$ cat config.mk
export PLATFORM = asap7
export DESIGN_NAME = vga_sync_decoder
export DESIGN_NICKNAME = d
export VERILOG_FILES = /design/src/rtl/vga_sync_decoder.sv
export SDC_FILE = /design/constraint.sdc
export NUM_CORES = 1
export LEC_CHECK = 0
export BUFFER_PORTS_ARGS = -buffer_cell BUFx2_ASAP7_75t_R
export CORE_MARGIN = 1
export CORE_UTILIZATION = 35
export CORNER = TC
export CTS_CLUSTER_DIAMETER = 25
export DETAILED_ROUTE_END_ITERATION = 6
export HOLD_SLACK_MARGIN = 5.0
export PLACE_DENSITY = 0.6
export SLEW_MARGIN = 20
export SYNTH_ARGS = -nofsm -noshare
export SYNTH_HDL_FRONTEND = slang
export SYNTH_SLANG_ARGS = --single-unit
$ cat constraint.sdc
# times in ps, capacitances in fF
create_clock -name clk -period 900 [get_ports clk]
set_clock_uncertainty 10 [all_clocks]
set_input_delay 45 -clock clk [delete_from_list [all_inputs] [get_ports clk]]
set_output_delay 45 -clock clk [all_outputs]
set_load 3 [all_outputs]
$ cat src/rtl/vga_sync_decoder.sv
// Receive-side VGA timing checker: measures line/frame lengths, tracks the active
// window to produce x/y, and locks after a run of clean frames.
module vga_sync_decoder #(
  parameter int H_TOTAL     = 800,
  parameter int V_TOTAL     = 525,
  parameter int H_ACTIVE    = 640,
  parameter int V_ACTIVE    = 480,
  parameter int LOCK_FRAMES = 2
) (
  input  logic       clk,
  input  logic       rst,
  input  logic       pix_en,
  input  logic       hsync_in,
  input  logic       vsync_in,
  input  logic       blank_n_in,
  input  logic       clr_err,
  output logic [9:0] x,
  output logic [9:0] y,
  output logic       pix_valid,
  output logic       line_start,
  output logic       frame_start,
  output logic [9:0] line_len,
  output logic [9:0] frame_lines,
  output logic       locked,
  output logic       err_hlen,
  output logic       err_vlen,
  output logic       err_act
);

  // state  | meaning
  // SEARCH | waiting for a vsync falling edge; nothing is checked
  // ALIGN  | every line/frame checked; counting clean frames toward lock
  // LOCKED | timing confirmed; same checks, any error drops back to SEARCH
  typedef enum logic [1:0] {SEARCH, ALIGN, LOCKED} state_t;

  localparam logic [9:0] H_TOT   = 10'(H_TOTAL);
  localparam logic [9:0] V_TOT   = 10'(V_TOTAL);
  localparam logic [9:0] H_ACT   = 10'(H_ACTIVE);
  localparam logic [9:0] V_ACT   = 10'(V_ACTIVE);
  localparam logic [2:0] LOCK_N  = 3'(LOCK_FRAMES);
  localparam logic [9:0] CNT_MAX = 10'h3ff;

  state_t     state, state_next;
  logic       hs_prev, vs_prev, hs_fall, vs_fall;
  logic [9:0] hcnt, vcnt, act_cnt;
  logic [9:0] hcnt_inc, vcnt_inc, act_inc, y_inc, frame_meas, act_lines_meas;
  logic [2:0] good_frames, good_next;
  logic       skip_hlen, skip_next;
  logic       line_had_act, checking, set_hlen, set_vlen, set_act, any_err;

  function automatic logic [9:0] sat_inc(input logic [9:0] v);
    return (v == CNT_MAX) ? v : v + 10'd1;
  endfunction

  always_comb begin
    hs_fall        = pix_en & hs_prev & ~hsync_in;
    vs_fall        = pix_en & vs_prev & ~vsync_in;
    hcnt_inc       = sat_inc(hcnt);
    vcnt_inc       = sat_inc(vcnt);
    act_inc        = sat_inc(act_cnt);
    y_inc          = sat_inc(y);
    line_had_act   = (act_cnt != 10'd0);
    // a line ending on the vsync edge still belongs to the frame that is closing
    frame_meas     = hs_fall ? vcnt_inc : vcnt;
    act_lines_meas = (hs_fall & line_had_act) ? y_inc : y;
    checking       = (state != SEARCH);
    set_hlen       = checking & hs_fall & ~((state == ALIGN) & skip_hlen) & (hcnt_inc != H_TOT);
    set_vlen       = checking & vs_fall & (frame_meas != V_TOT);
    set_act        = checking & ((hs_fall & line_had_act & (act_cnt != H_ACT)) |
                                 (vs_fall & (act_lines_meas != V_ACT)));
    any_err        = set_hlen | set_vlen | set_act;
  end

  always_comb begin
    state_next = state;
    good_next  = good_frames;
    skip_next  = skip_hlen;
    case (state)
      SEARCH: begin
        if (vs_fall) begin
          state_next = ALIGN;
          good_next  = 3'd0;
          skip_next  = 1'b1;
        end
      end
      ALIGN: begin
        if (any_err) begin
          state_next = SEARCH;
        end else begin
          // the line running when ALIGN was entered started before our hcnt did
          if (hs_fall) skip_next = 1'b0;
          if (vs_fall) begin
            good_next = good_frames + 3'd1;
            if (good_next == LOCK_N) state_next = LOCKED;
          end
        end
      end
      LOCKED: begin
        if (any_err) state_next = SEARCH;
      end
      default: state_next = SEARCH;
    endcase
  end

  always_ff @(posedge clk) begin
    if (!rst) begin
      state       <= SEARCH;
      good_frames <= 3'd0;
      skip_hlen   <= 1'b0;
      hs_prev     <= 1'b1;
      vs_prev     <= 1'b1;
      hcnt        <= 10'd0;
      vcnt        <= 10'd0;
      act_cnt     <= 10'd0;
      x           <= 10'd0;
      y           <= 10'd0;
      pix_valid   <= 1'b0;
      line_start  <= 1'b0;
      frame_start <= 1'b0;
      line_len    <= 10'd0;
      frame_lines <= 10'd0;
      locked      <= 1'b0;
      err_hlen    <= 1'b0;
      err_vlen    <= 1'b0;
      err_act     <= 1'b0;
    end else begin
      state       <= state_next;
      good_frames <= good_next;
      skip_hlen   <= skip_next;
      err_hlen    <= (err_hlen & ~clr_err) | set_hlen;
      err_vlen    <= (err_vlen & ~clr_err) | set_vlen;
      err_act     <= (err_act & ~clr_err) | set_act;
      if (pix_en) begin
        hs_prev     <= hsync_in;
        vs_prev     <= vsync_in;
        line_start  <= hs_fall;
        frame_start <= vs_fall;
        locked      <= (state_next == LOCKED);
        pix_valid   <= (state_next == LOCKED) & blank_n_in;
        if (hs_fall) begin
          line_len <= hcnt_inc;
          hcnt     <= 10'd0;
          x        <= 10'd0;
          act_cnt  <= {9'd0, blank_n_in};
        end else begin
          hcnt <= hcnt_inc;
          if (blank_n_in) begin
            x       <= act_cnt;
            act_cnt <= act_inc;
          end
        end
        if (vs_fall) begin
          frame_lines <= frame_meas;
          vcnt        <= 10'd0;
          y           <= 10'd0;
        end else if (hs_fall) begin
          vcnt <= vcnt_inc;
          if (line_had_act) y <= y_inc;
        end
      end else begin
        line_start  <= 1'b0;
        frame_start <= 1'b0;
      end
    end
  end

endmodule

==> out/results.ini, run 1 <==
[outcome]
outcome=finished, final reports clean

[setup_path]
r2r_setup_slack_ps=432
cp-start-kind=register
regToRegStartpoint=hs_prev$_SDFFE_PN1P_
reg2reg_to=good_frames[1]$_SDFFE_PN0P_
crit_arrival_ps=510
required_ps=943
crit_type=register to register
endpoint_kind=register
crit_fanout=14
r2r_cells=8

[cts]
cts_tree=done
path_clk_slew_ps=28
htree_levels=3
cts-buffers-inserted=9
clock_latency_ps=66
clock_path_buffers=2
cts-root-buf=BUFx4
postCtsSetupBuffers=0
cts.sinks=85

[routing]
drt_iter0_markers=111
vias=4331
route.m3.wl_um=582
routed_via_density=6.974
wl_m2_um=511
wire_per_inst_um=1.934
drt_pass1_iterations=4
postRouteAntennaNets=0
finalWirelength_um=1201
drc_errors=0
wl_m4_um=64

[layout]
layout.cells.non_filler=621
syn_to_final_growth_pct=11.09
diodes=0
layout-drive-gt1-share_pct=30.59
nets=526
final_util_pct=39.23
fillCellCount=851

[pwr]
p_leak_nw=62.60
p_per_area_nw_per_um2=3170
fin_total_pwr_w=0.0002186
ir_drop_mv=0.7666

[global_route]
grt_pass1_vias=4019
grt_max_degree=32
grt_pass1_wl_um=1929
grt_overflow=0
grt_usage_pct=6.473

[timing]
fin_setup_tns_ps=0
min_period_ps=467.7
hold_violations=0
fin_hold_ws_ps=12.08
maxSlewHeadroom_pct=44.24
rsz0062_at_grt=no
drv_slew=0
tightest_slew_ps=178.4
clock.fmax_mhz=2138
setup_viol=0
fin_crit_sh_pct=51.96

[synth]
ys_types=35
synth-seq-area-share_pct=39.93
avgSynthCellArea_um2=0.1293
synthCells=480
syn_nets=487
synth_top_area_share_pct=39.93
yosysWarnings=1
synth_most_common_cell=DFFHQNx1
async_flop_share_pct=0
synth_area_leaders=DFFHQNx1 (40%), INVx1 (5.1%), OA211x2 (5.1%), NAND2x1 (4.4%), AO21x1 (3.7%)
ys_seq_elements=85
synth_ff_type=DFFHQNx1
synth_top_cell_by_area=DFFHQNx1
synth_area_um2=62.07
synth_common_cells=DFFHQNx1 (85), INVx1 (72), NAND2x1 (31), OA211x2 (27), AO21x1 (26)

[hold_path]
hold_depth=4
hold_end=err_hlen$_SDFF_PN0_
min-delay-start=clr_err
hp-class=input pin to register

[place]
dp_hpwl_um=866.5
gp_congestion=0.5120
place_inst=604
portBuffers=53

[floorplan]
die_h_um=15.32
ios=54
die_area_um2=234.6
die_w_um=15.32
coreArea_um2=175.7
fp-row-count=49
initial_core_util_pct=35.32

[job]
cap_violations=0

-- how the worst max path moves through the flow --
stage / cells after the start / endpoint / start
2_1_floorplan: 9 / good_frames[2]$_SDFFE_PN0P_ / vcnt[0]$_SDFFE_PN0P_
3_3_place_gp: 9 / good_frames[1]$_SDFFE_PN0P_ / pix_en
3_5_place_dp: 9 / good_frames[1]$_SDFFE_PN0P_ / pix_en
4_1_cts: 8 / good_frames[1]$_SDFFE_PN0P_ / hs_prev$_SDFFE_PN1P_
5_1_grt: 8 / good_frames[2]$_SDFFE_PN0P_ / hs_prev$_SDFFE_PN1P_
6_report: 8 / good_frames[1]$_SDFFE_PN0P_ / hs_prev$_SDFFE_PN1P_
-- registers in the layout, indices dropped and copies added (netlist names), 2 cells and up --
register     cells
act_cnt         10
x               10
frame_lines     10
vcnt            10
state            2
line_len        10
good_frames      3
y               10
hcnt            10
-- cell usage in the layout (no fill, tap or decap), types with 3 or more instances in the layout --
cell      count
DFFHQNx1     85
INVx1        72
BUFx2        55
NAND2x1      31
OA211x2      27
AO21x1       26
OR3x1        21
AND2x2       18
AND3x1       18
OA21x2       18
NOR2x1       17
OAI22x1      14
NOR3x1       12
OR4x1        11
AND4x1       11
OAI21x1      11
OR2x2         9
BUFx4         9
AO32x1        8
OR5x1         7
XNOR2x2       7
AOI21x1       6
AOI211x1      5
AO22x1        4
XOR2x2        3
-- cells by family (layout without fill, tap and decap cells) --
logic type	Yosys count	count (layout)	share of synthesized area [%]
and+or+nand+nor	161	161	25.58
AOI/OAI and AO/OA	125	125	23.51
buffers and inverters	99	142	8.386
DFF	85	85	39.93
xor gates and xnor gates	10	10	2.584
-- cell type report --
class,instances,area [µm²],share of cell area (%)
Tap cell,98,2.858,4.145
Inverter,72,3.149,4.568
Clock buffer,14,1.997,2.897
Clock inverter,1,0.07290,0.1057
Sequential cell,85,24.79,35.95
Multi-Input combinational cell,296,32.08,46.52
Timing Repair Buffer,55,4.010,5.815
-- per-stage QoR --
step / setup slack, ps / instance area [µm²]
finish: 432.3 / 68.95
global route: 415.7 / 68.95
CTS: 434.2 / 68.95
detailed placement: 374.0 / 66.73
global placement: 381.0 / 66.73
floorplan: 473.4 / 62.07
-- layer usage --
| metal | share of wire [%] | global-route usage [%] | vias to the layer above |
|---|---|---|---|
| M7 | 0 | 0 | - |
| M6 | 0 | 0 | 0 |
| M5 | 3.5 | 2.420 | 0 |
| M4 | 5.3 | 1.780 | 45 |
| M3 | 48 | 12.64 | 167 |
| M2 | 43 | 14.78 | 2366 |
| M1 | - | - | 1753 |
-- worst max-delay path: stages (launching register included) --
cell      delay, ps
DFFHQNx1         79
INVx1            23
AND3x1           66
NAND2x1          73
AO32x1           38
AND4x1           41
AND5x2           53
AND5x1           45
OA21x2           22
-- power by group --
part,switching (W),internal (W),total [W]
sequential,0.00000215,0.000114,0.000116
clock,0.0000389,0.0000428,0.0000817
combinational,0.0000128,0.00000778,0.0000206
total,0.0000539,0.000165,0.000219
-- what timing repair did --
action                     in CTS  in global routing
hold buffers                    2                  0
setup endpoints to repair       0                  0
resized for setup               0                  0
hold endpoints to repair        4                  0
Note: power is estimated with default switching activity, not from simulation.
==> run 2: changes to the inputs <==
- ABC_AREA: default -> 1
- PLACE_DENSITY: 0.6 -> 0.62
- clock period: 900 -> 424 ps (I/O delays scaled with it)
==> out/results.ini, run 2 <==
[cts]
cts_tree=done
htree_levels=3  ; unchanged
cts.sinks=85  ; unchanged
path_clk_slew_ps=25  ; -3 ps
cts-root-buf=BUFx4
clock_latency_ps=65  ; about the same
clock_path_buffers=2  ; unchanged
cts-buffers-inserted=9  ; unchanged

[synth]
async_flop_share_pct=0  ; unchanged
yosysWarnings=1  ; unchanged
synth_top_area_share_pct=36.64  ; -3.3 points
ys_types=30  ; -14%
synth_area_um2=67.65  ; +9.0%
synthCells=564  ; +18%
synth_area_leaders=DFFHQNx1 (37%), NOR2x1 (8.1%), INVx1 (7.3%), NAND2x1 (6.9%), AO22x1 (5.6%)
ys_seq_elements=85  ; unchanged
synth-seq-area-share_pct=36.64  ; -3.3 points
avgSynthCellArea_um2=0.1199  ; -7.2%
synth_top_cell_by_area=DFFHQNx1
synth_ff_type=DFFHQNx1
syn_nets=571  ; +17%
synth_common_cells=INVx1 (113), DFFHQNx1 (85), NOR2x1 (63), NAND2x1 (53), AND2x2 (34)
synth_most_common_cell=INVx1

[timing]
fin_hold_ws_ps=13.58  ; +1.504 ps
hold_violations=0  ; unchanged
layout_setup_ws_ps=14.77  ; -417.6 ps
min_period_ps=409.2  ; -58.43 ps
fin_crit_sh_pct=96.52  ; +45 points
tightest_slew_ps=123.0  ; -55.44 ps
setup_viol=0  ; unchanged
clock.fmax_mhz=2444  ; +14%
drv_slew=0  ; unchanged
maxSlewHeadroom_pct=61.56  ; +17 points
fin_setup_tns_ps=0  ; unchanged
rsz0062_at_grt=no

[floorplan]
fp-row-count=51  ; +4.1%
die_h_um=15.90  ; +3.8%
coreArea_um2=190.4  ; +8.3%
ios=54  ; unchanged
die_w_um=15.90  ; +3.8%
die_area_um2=252.9  ; +7.8%
initial_core_util_pct=35.54  ; +0.22 points

[pwr]
p_leak_nw=69.17  ; +10%
ir_drop_mv=1.518  ; +98%
p_per_area_nw_per_um2=5935  ; +87%

[global_route]
grt_pass1_wl_um=2049  ; +6.2%
grt_max_degree=36  ; +13%
grt_overflow=0  ; unchanged
grt_usage_pct=6.330  ; -0.14 points
grt_pass1_vias=4404  ; +9.6%

[layout]
nets=637  ; +21%
most-common-layout-cells=INVx1 (112), DFFHQNx1 (84), BUFx2 (69)
syn_to_final_growth_pct=13.41
diodes=0  ; unchanged
fillCellCount=968  ; +14%
final_util_pct=40.30  ; +1.1 points
final_common_cell=INVx1
layout-drive-gt1-share_pct=25.98  ; -4.6 points

[place]
dp_slack_ps=22.11  ; -351.9 ps
gp_congestion=0.5139  ; +0.37%
portBuffers=53  ; unchanged
dp_hpwl_um=960.6  ; +11%

[setup_path]
required_ps=476  ; -466 ps
crit_fanout=8  ; -6
crit_type=register to register
endpoint_kind=register
cp-start-kind=register
crit_arrival_ps=461  ; -49 ps

[hold_path]
hp-class=input pin to register

[routing]
drc_errors=0  ; unchanged
vias=4550  ; +5.1%
drt_pass1_iterations=3  ; -1
drt_iter0_markers=48  ; -57%
routed_via_density=6.174  ; -11%
finalWirelength_um=1255  ; +4.5%
postRouteAntennaNets=0  ; unchanged
wire_per_inst_um=1.703  ; -12%

[job]
cap_violations=0  ; unchanged

[outcome]
outcome=finished, final reports clean

run 2: changes by cell type after synthesis, moves of 22 or more:
cell and delta:
AO22x1 +25, OA211x2 -26, INVx1 +41, NAND2x1 +22, NOR2x1 +46
run 2: cell type report:
cell class | instances | area (µm²) | share of cell area [%]
clock buffer | 14 | 1.677 | 2.185
tap | 102 | 2.974 | 3.877
clock inverter | 2 | 0.1458 | 0.1900
timing repair buffer | 75 | 5.759 | 7.507
inverter | 114 | 5.045 | 6.575
sequential | 85 | 24.80 | 32.33
multi-input combinational | 345 | 36.32 | 47.34
run 2: through the flow:
step	instances	cell area, µm²	total power (W)
6_report	737	76.72	0.0004554
5_1_grt	737	76.72	0.0004676
4_1_cts	736	76.49	0.0004574
3_5_place_dp	706	73.64	0.0003085
3_3_place_gp	706	73.64	0.0003079
2_1_floorplan	564	67.65	0.0003001
run 2: what timing repair did:
action                                  4_1_cts  5_1_grt
hold buffers                                 14        0
hold endpoints to repair                     28        0
endpoints found under the setup margin        0        1
gates resized for setup                       0        3
setup buffers                                 0        1
run 2: per-layer routing:
metal  GRT usage [%]  wire, µm
M7                 0         0
M6                 0         0
M5             2.007        39
M4             2.107        92
M3             12.85       621
M2             13.84       502
run 2: logic make-up (layout without fill, tap and decap cells):
family                    count (synthesis)  count (layout)  synth area share, %
AOI/OAI and AO/OA                       123             123                20.95
xor gates and xnor gates                  9               9                2.134
and+or+nand+nor                         213             213                30.52
buffers and inverters                   134             205                9.763
DFF                                      85              85                36.64
run 2: path summary, 6_finish.rpt:
check / from / end / slack (ps) / cells past startpoint
worst max-delay path: y[0]$_SDFFE_PN0P_ / pix_valid$_SDFFE_PN0P_ / 15 / 14
worst min-delay path: vsync_in / frame_start$_SDFF_PN0_ / 14 / 4
worst max register to register: y[0]$_SDFFE_PN0P_ / pix_valid$_SDFFE_PN0P_ / 15 / 14
worst min register to register: act_cnt[8]$_SDFFE_PN0P_ / act_cnt[8]$_SDFFE_PN0P_ / 53 / 1
run 2: worst max-delay path: stages, from the launching register on:
cell      delay (ps)
DFFHQNx1          70
NOR2x2            31
NAND2x2           28
NOR2x1            27
NAND2x1           26
NAND2x2           23
OAI21x1           30
NOR2x1            17
NAND2x1           16
NOR3x1            14
OAI21x1           29
NOR2x2            22
NAND2x2           19
AOI211x1          18
BUFx2             22
run 2: where the power goes:
group	switching [W]	total, W	internal [W]
Clock	0.0000807	0.000155	0.0000742
Combinational	0.0000351	0.0000550	0.0000198
Sequential	0.00000378	0.000245	0.000242
